==> config.mk <==
export PLATFORM = asap7
export DESIGN_NAME = chad_muldiv_flat
export DESIGN_NICKNAME = d
export VERILOG_FILES = /design/src/rtl/chad_muldiv_pkg.sv /design/src/rtl/chad_muldiv_if.sv /design/src/rtl/chad_muldiv_step.sv /design/src/rtl/chad_muldiv.sv /design/src/flat_wrapper.sv
export SDC_FILE = /design/constraint.sdc
export NUM_CORES = 1
export LEC_CHECK = 0
export BUFFER_PORTS_ARGS = -buffer_cell BUFx2_ASAP7_75t_R
export CORE_AREA = 0.5 0.5 11.5 11.7
export CORNER = TC
export CTS_CLUSTER_SIZE = 20
export DETAILED_ROUTE_END_ITERATION = 10
export DIE_AREA = 0 0 12 12.2
export PLACE_DENSITY = 0.87
export SLEW_MARGIN = 20
export SYNTH_ARGS = -nofsm -noshare
export SYNTH_HDL_FRONTEND = slang
export SYNTH_SLANG_ARGS = --single-unit
==> constraint.sdc <==
# times in ps, capacitances in fF
create_clock -name clk -period 850 [get_ports clk]
set_clock_uncertainty 20 [all_clocks]
set_input_delay 255 -clock clk [delete_from_list [all_inputs] [get_ports clk]]
set_output_delay 255 -clock clk [all_outputs]
set_load 3 [all_outputs]
==> src/rtl/chad_muldiv_pkg.sv <==
// -----------------------------------------------------------------------------
// chad_muldiv_pkg
// Shared constants for the chad multiply/divide coprocessor:
//   - command select codes decoded from sel[2:0]
//   - read-select (rsel) encoding for the cop output mux
//   - bit positions inside the STAT read word
//   - IDLE/RUN state encoding of the iteration FSM
// -----------------------------------------------------------------------------
package chad_muldiv_pkg;

    // Command select codes (sel[2:0]); 5..7 are reserved.
    localparam logic [2:0] SEL_LO   = 3'd0;
    localparam logic [2:0] SEL_HI   = 3'd1;
    localparam logic [2:0] SEL_STAT = 3'd2;
    localparam logic [2:0] SEL_MUL  = 3'd3;
    localparam logic [2:0] SEL_DIV  = 3'd4;

    // What the cop output currently shows.
    typedef enum logic [1:0] {
        RSEL_LO   = 2'd0,
        RSEL_HI   = 2'd1,
        RSEL_STAT = 2'd2
    } rsel_t;

    // Bit positions inside the STAT word; all higher bits read 0.
    localparam int STAT_BUSY = 0;
    localparam int STAT_OVF  = 1;
    localparam int STAT_DZ   = 2;
    localparam int STAT_OP   = 3;

    // Iteration FSM.
    typedef enum logic {
        ST_IDLE = 1'b0,
        ST_RUN  = 1'b1
    } state_t;

endpackage : chad_muldiv_pkg

==> src/rtl/chad_muldiv_if.sv <==
// -----------------------------------------------------------------------------
// chad_muldiv_if
// Coprocessor port between the chad core (master) and chad_muldiv (slave).
//   hold   core hold; no command is accepted while high
//   copgo  command strobe
//   sel    command select (insn[10:0]); only sel[2:0] is decoded
//   copa   operand A (core T)
//   copb   operand B (core N)
//   copc   operand C (core W); reserved
//   cop    read data returned to the core
//   busy   operation in progress
// -----------------------------------------------------------------------------
interface chad_muldiv_if #(
    parameter int WIDTH = 18
) ();

    logic             hold;
    logic             copgo;
    logic [10:0]      sel;
    logic [WIDTH-1:0] copa;
    logic [WIDTH-1:0] copb;
    logic [WIDTH-1:0] copc;
    logic [WIDTH-1:0] cop;
    logic             busy;

    // Core side: issues commands, reads results.
    modport master (
        output hold, copgo, sel, copa, copb, copc,
        input  cop, busy
    );

    // Coprocessor side.
    modport slave (
        input  hold, copgo, sel, copa, copb, copc,
        output cop, busy
    );

endinterface : chad_muldiv_if

==> src/rtl/chad_muldiv_step.sv <==
// -----------------------------------------------------------------------------
// chad_muldiv_step
// One combinational iteration of the multiply/divide engine.
//   i_op     0 = shift-add multiply step, 1 = restoring divide step
//   i_hi     current high word (partial product / partial remainder)
//   i_lo     current low word (multiplier bits / dividend-quotient bits)
//   i_mcand  multiplicand or divisor
//   o_hi     next high word
//   o_lo     next low word
// Build option: CHAD_MULDIV_DIV_EN builds the divide path; without it only
// the multiply step exists and i_op is ignored.
// -----------------------------------------------------------------------------
module chad_muldiv_step #(
    parameter int WIDTH = 18
) (
    input  logic             i_op,
    input  logic [WIDTH-1:0] i_hi,
    input  logic [WIDTH-1:0] i_lo,
    input  logic [WIDTH-1:0] i_mcand,
    output logic [WIDTH-1:0] o_hi,
    output logic [WIDTH-1:0] o_lo
);

    // Multiply: add multiplicand when the current multiplier bit is set, keeping
    // the carry, then shift the whole {carry,hi,lo} right by one.
    logic [WIDTH:0] w_sum;
    assign w_sum = {1'b0, i_hi} + (i_lo[0] ? {1'b0, i_mcand} : '0);

`ifdef CHAD_MULDIV_DIV_EN
    // Divide: bring the next dividend bit into the partial remainder and try
    // to subtract the divisor. While the divisor is non-zero the remainder stays
    // below it, so the difference fits WIDTH+1 bits and bit WIDTH is its sign.
    // With a zero divisor the remainder never reaches bit WIDTH either, so every
    // step "succeeds": quotient becomes all ones and hi collects the dividend.
    logic [WIDTH:0] w_rem;
    logic [WIDTH:0] w_diff;
    assign w_rem  = {i_hi, i_lo[WIDTH-1]};
    assign w_diff = w_rem - {1'b0, i_mcand};

    always_comb begin
        o_hi = w_sum[WIDTH:1];
        o_lo = {w_sum[0], i_lo[WIDTH-1:1]};
        if (i_op) begin
            if (!w_diff[WIDTH]) begin
                o_hi = w_diff[WIDTH-1:0];
                o_lo = {i_lo[WIDTH-2:0], 1'b1};
            end else begin
                o_hi = w_rem[WIDTH-1:0];
                o_lo = {i_lo[WIDTH-2:0], 1'b0};
            end
        end
    end
`else
    logic w_unused_op;
    assign w_unused_op = i_op;

    assign o_hi = w_sum[WIDTH:1];
    assign o_lo = {w_sum[0], i_lo[WIDTH-1:1]};
`endif

endmodule : chad_muldiv_step

==> src/rtl/chad_muldiv.sv <==
// -----------------------------------------------------------------------------
// chad_muldiv
// Iterative multiply/divide coprocessor on the chad core's coprocessor port.
// One result bit per clock; busy is high for exactly WIDTH cycles after the
// edge that accepts a start command, results are valid once busy drops.
// Ports:
//   clk    system clock, all state on posedge
//   reset  asynchronous, active-high reset
//   bus    chad_muldiv_if.slave: hold, copgo, sel, copa, copb, copc in;
//          cop, busy out
// Build option: CHAD_MULDIV_DIV_EN enables select 4 (unsigned restoring
// divide). Without it select 4 is reserved and STAT dz/op read 0.
// -----------------------------------------------------------------------------
module chad_muldiv
    import chad_muldiv_pkg::*;
#(
    parameter int WIDTH = 18
) (
    input  logic          clk,
    input  logic          reset,
    chad_muldiv_if.slave  bus
);

    localparam int CNT_W = $clog2(WIDTH + 1);

    state_t           r_state;
    state_t           w_state_next;
    logic [WIDTH-1:0] r_lo;
    logic [WIDTH-1:0] r_hi;
    logic [WIDTH-1:0] r_mcand;
    logic [CNT_W-1:0] r_cnt;
    logic             r_ovf;
    rsel_t            r_rsel;

    logic             w_op;
    logic             w_dz;
    logic             w_busy;
    logic             w_accept;
    logic [2:0]       w_sel;
    logic             w_start_mul;
    logic             w_start_div;
    logic             w_start;
    logic             w_launch;
    logic             w_last;
    logic [WIDTH-1:0] w_step_hi;
    logic [WIDTH-1:0] w_step_lo;
    logic [WIDTH-1:0] w_stat;

    // copc and the undecoded select bits are reserved.
    logic w_unused;
    assign w_unused = ^{bus.copc, bus.sel[10:3]};

    // ---------------- command decode ----------------
    assign w_accept    = bus.copgo & ~bus.hold;
    assign w_sel       = bus.sel[2:0];
    assign w_busy      = (r_state == ST_RUN);
    assign w_start_mul = w_accept & (w_sel == SEL_MUL);
`ifdef CHAD_MULDIV_DIV_EN
    assign w_start_div = w_accept & (w_sel == SEL_DIV);
`else
    assign w_start_div = 1'b0;
`endif
    assign w_start  = w_start_mul | w_start_div;
    // A start only launches from IDLE; while busy it just flags overflow.
    assign w_launch = w_start & ~w_busy;
    assign w_last   = w_busy & (r_cnt == CNT_W'(1));

    // ---------------- FSM ----------------
    always_ff @(posedge clk or posedge reset) begin
        if (reset) begin
            r_state <= ST_IDLE;
        end else begin
            r_state <= w_state_next;
        end
    end

    always_comb begin
        w_state_next = r_state;
        case (r_state)
            ST_IDLE: if (w_launch) w_state_next = ST_RUN;
            ST_RUN:  if (w_last)   w_state_next = ST_IDLE;
            default: w_state_next = ST_IDLE;
        endcase
    end

    // ---------------- datapath ----------------
    chad_muldiv_step #(
        .WIDTH (WIDTH)
    ) u_step (
        .i_op    (w_op),
        .i_hi    (r_hi),
        .i_lo    (r_lo),
        .i_mcand (r_mcand),
        .o_hi    (w_step_hi),
        .o_lo    (w_step_lo)
    );

    // Iteration ignores hold: once launched it always runs WIDTH steps.
    always_ff @(posedge clk or posedge reset) begin
        if (reset) begin
            r_lo    <= '0;
            r_hi    <= '0;
            r_mcand <= '0;
            r_cnt   <= '0;
        end else if (w_launch) begin
            r_lo    <= bus.copa;
            r_hi    <= '0;
            r_mcand <= bus.copb;
            r_cnt   <= CNT_W'(WIDTH);
        end else if (w_busy) begin
            r_lo    <= w_step_lo;
            r_hi    <= w_step_hi;
            r_cnt   <= r_cnt - CNT_W'(1);
        end
    end

`ifdef CHAD_MULDIV_DIV_EN
    logic r_op;
    logic r_dz;

    always_ff @(posedge clk or posedge reset) begin
        if (reset) begin
            r_op <= 1'b0;
            r_dz <= 1'b0;
        end else if (w_launch) begin
            r_op <= w_start_div;
            r_dz <= w_start_div & (bus.copb == '0);
        end
    end

    assign w_op = r_op;
    assign w_dz = r_dz;
`else
    assign w_op = 1'b0;
    assign w_dz = 1'b0;
`endif

    // ---------------- read select and overflow flag ----------------
    // Non-start selects are honoured even while busy. A start that collides
    // with a running operation is dropped and only leaves the sticky ovf.
    always_ff @(posedge clk or posedge reset) begin
        if (reset) begin
            r_rsel <= RSEL_LO;
            r_ovf  <= 1'b0;
        end else if (w_accept) begin
            case (w_sel)
                SEL_LO: r_rsel <= RSEL_LO;
                SEL_HI: r_rsel <= RSEL_HI;
                SEL_STAT: begin
                    r_rsel <= RSEL_STAT;
                    r_ovf  <= 1'b0;
                end
                default: begin
                    if (w_start) begin
                        if (w_busy) begin
                            r_ovf <= 1'b1;
                        end else begin
                            r_rsel <= RSEL_LO;
                        end
                    end
                end
            endcase
        end
    end

    // ---------------- read mux ----------------
    // Built only from registers, so cop follows lo/hi live during a run.
    always_comb begin
        w_stat            = '0;
        w_stat[STAT_BUSY] = w_busy;
        w_stat[STAT_OVF]  = r_ovf;
        w_stat[STAT_DZ]   = w_dz;
        w_stat[STAT_OP]   = w_op;
    end

    always_comb begin
        bus.cop = '0;
        case (r_rsel)
            RSEL_LO:   bus.cop = r_lo;
            RSEL_HI:   bus.cop = r_hi;
            RSEL_STAT: bus.cop = w_stat;
            default:   bus.cop = '0;
        endcase
    end

    assign bus.busy = w_busy;

endmodule : chad_muldiv

==> src/flat_wrapper.sv <==
// flat-port wrapper written by rule: the top's interface ports become plain ports
module chad_muldiv_flat import chad_muldiv_pkg::*;
#(
    parameter int WIDTH = 18
)
  (clk, reset, bus_hold, bus_copgo, bus_sel, bus_copa, bus_copb, bus_copc, bus_cop, bus_busy);
  chad_muldiv_if #(.WIDTH(WIDTH)) bus_i ();
  input  logic clk;
  input  logic reset;
  input wire logic [$bits(bus_i.hold)-1:0] bus_hold;
  input wire logic [$bits(bus_i.copgo)-1:0] bus_copgo;
  input wire logic [$bits(bus_i.sel)-1:0] bus_sel;
  input wire logic [$bits(bus_i.copa)-1:0] bus_copa;
  input wire logic [$bits(bus_i.copb)-1:0] bus_copb;
  input wire logic [$bits(bus_i.copc)-1:0] bus_copc;
  output wire logic [$bits(bus_i.cop)-1:0] bus_cop;
  output wire logic [$bits(bus_i.busy)-1:0] bus_busy;
  assign bus_i.hold = bus_hold;
  assign bus_i.copgo = bus_copgo;
  assign bus_i.sel = bus_sel;
  assign bus_i.copa = bus_copa;
  assign bus_i.copb = bus_copb;
  assign bus_i.copc = bus_copc;
  assign bus_cop = bus_i.cop;
  assign bus_busy = bus_i.busy;
  chad_muldiv #(.WIDTH(WIDTH)) u_core (.clk(clk), .reset(reset), .bus(bus_i));
endmodule
==> results.md, run 1 <==
* Status: finished, final reports clean
* Type of element launching the critical path: register
* Period utilization at 74.36%
* Synthesized flop and latch total at 63
* Die Ht at 12.20 um
* Via count at 5550
* Unrepaired setup endpoints after global routing: no
* Cell area after layout at 81.71 sq um
* First DRT Iteration DRCs at 268
* GRT M4 Usage at 2.410%
* Fin. Hold Viols at 0
* Clock Path Buffers at 2
* I/O pins at 88
* Fin crit period at 632.0 ps
* Clock slew at reported path FFs at 23 ps
* Max Slew Vio Count at 0
* Crit path required time at 575 ps
* Resized cells post-CTS at 0
* Worst flop-to-flop path startpoint: u_core.r_lo[0]$_DFFE_PP0P_
* Die X at 12 um
* Hold_buf cts at 0
* Post-synth top area share at 32.21%
* CP Class: reg -> out
* Avg Cell Area, Syn at 0.1334 sq um
* Commonest cells in the netlist: 63 x DFFASRHQNx1, 58 x NAND2x1, 40 x INVx1, 40 x OA211x2, 36 x OA21x2
* Core box area at 120.8 sq um
* Area Overhead vs Synth at 10.18%
* CP max FO at 43
* Seq/Total Area, Yosys at 32.21%
* Worst-skew pair later-pin latency at 63 ps
* Leakage at 55.24 nW
* Crit path DAT at 357 ps
* Die ar. at 146.4 sq um
* Drt wl/cell at 1.914 um
* Largest net degree at the start of global routing at 69
* Prevailing post-synth register cell: DFFASRHQNx1
* Number of cell rows at 41
* Drt pass-1 iters at 4
* Min-delay src: u_core.r_lo[16]$_DFFE_PP0P_
* Post-Syn Area at 74.15 sq um
* PwrDens at 9886 nW/um^2
* Vias/cell at 7.551
* Ant. Diodes at 0
* Max_cap viols at 0
* Crit end category: output port
* Routability cong. at 0.5519
* Hold/Removal Path Class: reg -> reg
* Share of cells above drive strength 1 at 37.52%
* FF-to-FF setup slack at 323 ps
* M3 Usage GRT at 26.07%
* FMAX at 1.582 GHz
* Clock Tree Root: BUFx4
* H-tree levels at 3
* Max VDD drop at 4.842 mV
* Fillers at 616
* Slew headroom at 33.22%
* Top cells by area, synth: DFFASRHQNx1 32%, NAND2x1 6.8%, OA211x2 6.3%
* Clock Sinks at 63
* Synth warn at 1
* Post-DRT Antenna Nets at 0
* GR Overflow Total at 0
* M2 usage at 27.90%
* First-pass GRT wire length at 2.368 mm
* HPWL after DPL at 1.004 mm
* Total routed wirelength at 1.407 mm
* Hold depth at 1
* Fraction of registers with async set/reset at 100.0%
* Starting Density at 61.41%
* Finish-stage setup viols at 0
* GRT busiest layer: M2
* Layout Nets at 718
* Count leader, synth: DFFASRHQNx1
* # DRC at 0
* R2r worst-path depth at 11
* Distinct cell type count after synthesis at 48
* Largest area contributor in the netlist: DFFASRHQNx1
* Measured slew at the worst slew-check pin at 213.7 ps
* Final Util at 67.66%
* Port bufs at 61
* Post-Synthesis Cells at 556
* GRT Total Usage at 12.26%
* CTS buffer count at 9
* Hold EP: u_core.r_lo[15]$_DFFE_PP0P_
* Number of global-route vias before repair at 5160
* R2R Path End: u_core.r_hi[17]$_DFFE_PP0P_
* Fin Setup TNS at 0 ps
* Area after DPL at 79.84 sq um
* CTS tree: done
* Post-CTS setup buffers at 0
## through the flow
stage | setup WS (ps) | hold slack (ps) | power (mW) | instances
finish | 218.0 | 36.57 | 0.8078 | 735
global route | 198.4 | 39.30 | 0.8382 | 735
CTS | 219.1 | 36.29 | 0.8056 | 735
detailed placement | 261.6 | 41.25 | 0.7364 | 719
global placement | 267.1 | 39.36 | 0.7257 | 719
floorplan | 311.3 | 38.34 | 0.6980 | 618
## cells in the final DEF, fill, tap and decap left out, types with 2 or more instances in the layout
cell and n:
AND2x2 14, AND3x1 10, AND3x2 2, AND4x1 5, AND5x1 2, AO21x1 23, AO221x1 5, AO222x2 2
AO22x1 9, AO32x1 6, AOI21x1 28, BUFx10 3, BUFx2 62, BUFx3 6, BUFx4 9, DFFASRHQNx1 63
INVx1 39, INVx2 3, INVx3 2, MAJx2 9, NAND2x1 58, NAND3x1 2, NOR2x1 21, OA211x2 40
OA21x2 36, OA22x2 3, OAI21x1 15, OAI22x1 6, OR2x2 19, OR3x1 29, OR4x1 11, OR5x1 4
TIEHIx1 63, XNOR2x1 4, XNOR2x2 25, XOR2x2 2
## worst max-delay path, stage by stage, from the launching register on
cell	delay [ps]
DFFASRHQNx1	126
INVx1	34
BUFx3	71
BUFx2	46
## routing by layer
layer | up-vias | routed length, um
M2 | 3059 | 482
M5 | 0 | 45
M4 | 60 | 129
M1 | 2071 | -
M6 | 0 | 0
M3 | 360 | 750
M7 | - | 0
## how the worst max path moves through the flow
stage | slack, ps | endpoint | startpoint
after floorplan | 311 | bus_cop[0] | u_core.r_lo[0]$_DFFE_PP0P_
after global placement | 267 | u_core.r_hi[17]$_DFFE_PP0P_ | bus_hold
after detailed placement | 262 | u_core.r_hi[17]$_DFFE_PP0P_ | bus_sel[2]
after CTS | 219 | bus_busy | u_core.bus.busy$_DFF_PP0_
after global routing | 198 | bus_busy | u_core.bus.busy$_DFF_PP0_
final | 218 | bus_busy | u_core.bus.busy$_DFF_PP0_
## power breakdown
part           total, mW  switching [mW]  leakage (nW)  internal (mW)
Sequential         0.228          0.0791          11.7          0.149
Clock             0.0697          0.0331          2.37         0.0366
Combinational      0.510           0.229          41.2          0.281
## layout make-up
type,count,area [sq um],share of cell area (%)
tie,63,2.756,3.373
inverter,42,1.881,2.302
clock buffer,13,1.604,1.963
clock inverter,3,0.2624,0.3212
timing repair buffer,67,4.972,6.085
tap,82,2.391,2.926
multi-input combinational,402,43.96,53.80
sequential,63,23.88,29.23
## state kept, by name (all words and copies together) (netlist names)
register,cells
u_core.r_hi,18
u_core.r_lo,18
u_core.r_mcand,18
u_core.r_cnt,5
u_core.r_rsel,2
u_core.bus.busy,1
u_core.r_ovf,1
## cells by family after synthesis
family,Yosys count,share of synthesized area (%)
AO/OA/AOI/OAI,181,28.31
other,1,0.05899
XOR/XNOR,32,7.019
AND/OR/NAND/NOR,179,22.08
adder cells (fa/ha/maj),10,1.868
flip-flops,63,32.21
buffers and inverters,90,8.455
(Power assumes the default switching activity.)
==> inputs of run 2 (changes only) <==
--- a/config.mk
+++ b/config.mk
@@ -6,12 +6,12 @@
 export NUM_CORES = 1
 export LEC_CHECK = 0
 export BUFFER_PORTS_ARGS = -buffer_cell BUFx2_ASAP7_75t_R
-export CORE_AREA = 0.5 0.5 11.5 11.7
+export CORE_AREA = 0.5 0.5 12.5 12.7
 export CORNER = TC
 export CTS_CLUSTER_SIZE = 20
 export DETAILED_ROUTE_END_ITERATION = 10
-export DIE_AREA = 0 0 12 12.2
-export PLACE_DENSITY = 0.87
+export DIE_AREA = 0 0 13 13.2
+export PLACE_DENSITY = 0.78
 export SLEW_MARGIN = 20
 export SYNTH_ARGS = -nofsm -noshare
 export SYNTH_HDL_FRONTEND = slang
==> constraint.sdc (replaced) <==
# times in ps, capacitances in fF
create_clock -name clk -period 510 [get_ports clk]
set_clock_uncertainty 20 [all_clocks]
set_input_delay 153 -clock clk [delete_from_list [all_inputs] [get_ports clk]]
set_output_delay 153 -clock clk [all_outputs]
set_load 3 [all_outputs]
==> results.md, run 2 (synthesis results as in run 1) <==
* Clock slew at reported path FFs at 21 ps
* Leakage at 56.00 nW
* Top flop regs: u_core.r_hi: 18 flops, u_core.r_lo: 18 flops, u_core.r_mcand: 18 flops
* Place WS at 57.59 ps
* GR Overflow Total at 0
* Slew headroom at 54.18%
* Overall power at 1.351 mW
* FF-to-FF setup slack at 79 ps
* GRT Total Usage at 10.66%
* Crit path largest cell delay at 92 ps
* CP max stage cell: DFFASRHQNx1
* Max Slew Vio Count at 0
* Drt wl/cell at 1.957 um
* Clock Sinks at 63
* Core box area at 145.0 sq um
* Most frequent cells in the layout: 63 x DFFASRHQNx1, 63 x TIEHIx1, 62 x BUFx2, 58 x NAND2x1, 40 x OA211x2
* Clock network fraction of total power at 8.8%
* PwrDens at 16430 nW/um^2
* HPWL after DPL at 1.023 mm
* Crit end category: output port
* Crit path DAT at 298 ps
* First DRT Iteration DRCs at 116
* Period utilization at 92.38%
* Type of element launching the critical path: register
* FMAX at 2.123 GHz
* Starting Density at 51.14%
* First-pass GRT wire length at 2.375 mm
* Worst flop-to-flop path startpoint: u_core.r_lo[0]$_DFFE_PP0P_
* Area Overhead vs Synth at 10.93%
* NetSw at 0.5691 mW
* Clock Tree Root: BUFx4
* Largest net degree at the start of global routing at 68
* Delay-heaviest family, CP: flip-flops
* Worst-skew pair later-pin latency at 63 ps
* Die ar. at 171.6 sq um
* Combinational Power Share at 63.5%
* H-tree levels at 3
* Number of global-route vias before repair at 5224
* Post-CTS setup buffers at 0
* Drt pass-1 iters at 4
* Die Ht at 13.20 um
* Fin. Hold Viols at 0
* CP max FO at 26
* Internal Power at 0.7822 mW
* Fin crit period at 471.1 ps
* CTS buffer count at 9
* Max VDD drop at 4.123 mV
* Number of cell rows at 45
* Buf/Inv on CP at 2
* Fin Setup TNS at 0 ps
* Layout Nets at 719
* Min-delay src: u_core.r_lo[15]$_DFFE_PP0P_
* Clock Path Buffers at 2
* Finish-stage setup viols at 0
* Max_cap viols at 0
* Post-DRT Antenna Nets at 0
* R2r worst-path depth at 8
* Routability cong. at 0.5280
* Hold/Removal Path Class: reg -> reg
* Switching share of power at 42.11%
* Reg power frac at 27.7%
* Status: finished, final reports clean
* Ant. Diodes at 0
* Worst setup slack after layout at 38.88 ps
* R2R Path End: u_core.r_hi[16]$_DFFE_PP0P_
* Hold EP: u_core.r_lo[14]$_DFFE_PP0P_
* Vias/cell at 7.530
* Die X at 13 um
* Fillers at 787
* Total routed wirelength at 1.454 mm
* Share of cells above drive strength 1 at 37.52%
* Port bufs at 61
* CTS tree: done
* Unrepaired setup endpoints after global routing: no
* Via count at 5595
* Crit path required time at 337 ps
* # DRC at 0
* CP Class: reg -> out
* Resized cells post-CTS at 0
* Hold depth at 1
* Measured slew at the worst slew-check pin at 146.6 ps
* Critical-path cell list: BUFx3 > NAND2x1 > OA211x2 > BUFx2
* I/O pins at 88
* Hold_buf cts at 0
==> run 2: cell types whose count changed in the layout (fill, tap and decap cells not counted) <==
cell    before  now
BUFx6f       0    4
BUFx3        6    3
INVx3        2    0
BUFx8        0    1
INVx4        0    1
INVx6        1    0
==> run 2: how the worst max path moves through the flow <==
| stage | start | end | slack [ps] | cells after the start |
|---|---|---|---|---|
| after detailed placement | bus_hold | u_core.r_hi[17]$_DFFE_PP0P_ | 58 | 7 |
| after global routing | u_core.r_rsel[0]$_DFFE_PP0P_ | bus_cop[10] | 28 | 4 |
| final | u_core.r_rsel[0]$_DFFE_PP0P_ | bus_cop[10] | 39 | 4 |
| after global placement | bus_hold | u_core.r_hi[17]$_DFFE_PP0P_ | 60 | 7 |
| after CTS | u_core.r_lo[0]$_DFFE_PP0P_ | bus_cop[0] | 37 | 5 |
| after floorplan | u_core.r_lo[0]$_DFFE_PP0P_ | u_core.r_hi[17]$_DFFE_PP0P_ | 28 | 13 |
==> run 2: power groups by stage <==
stage / clock network (mW) / logic, mW / registers, mW
finish: 0.119 / 0.858 / 0.374
global route: 0.126 / 0.892 / 0.381
CTS: 0.121 / 0.856 / 0.373
detailed placement: 0 / 0.852 / 0.377
global placement: 0 / 0.840 / 0.373
floorplan: 0 / 0.853 / 0.310
==> run 2: worst register-to-register path, stage by stage, from the launching register on <==
cell and delay, ps:
DFFASRHQNx1 74, BUFx6f 43, INVx2 81, AND5x1 59
OA31x2 33, AO221x2 35, NAND2x2 16, OA211x2 35
AO221x1 31
==> run 2: layer usage <==
metal / GRT usage [%] / wire, um
M5: 3.075 / 39
M4: 2.211 / 114
M6: 0 / 3
M7: 0 / 0
M3: 22.43 / 771
M2: 24.03 / 525
==> run 2: final cells by class <==
class                           count  area (sq um)  area share, %
Tap cell                           90         2.624          3.190
Timing Repair Buffer               68         5.293          6.434
Clock inverter                      1       0.08748         0.1063
Sequential cell                    63         23.88          29.03
Tie cell                           63         2.756          3.350
Multi-Input combinational cell    402         43.96          53.44
Inverter                           42         1.881          2.286
Clock buffer                       14         1.779          2.162
==> run 2: per-stage QoR <==
stage | utilization (%) | hold slack (ps) | cell area (sq um) | cells
2_1_floorplan | - | 38.34 | 76.87 | 618
3_3_place_gp | 55.44 | 40.17 | 80.39 | 728
3_5_place_dp | 55.44 | 40.86 | 80.39 | 728
4_1_cts | 56.73 | 38.61 | 82.26 | 743
5_1_grt | 56.73 | 40.97 | 82.26 | 743
6_report | 56.73 | 38.66 | 82.26 | 743
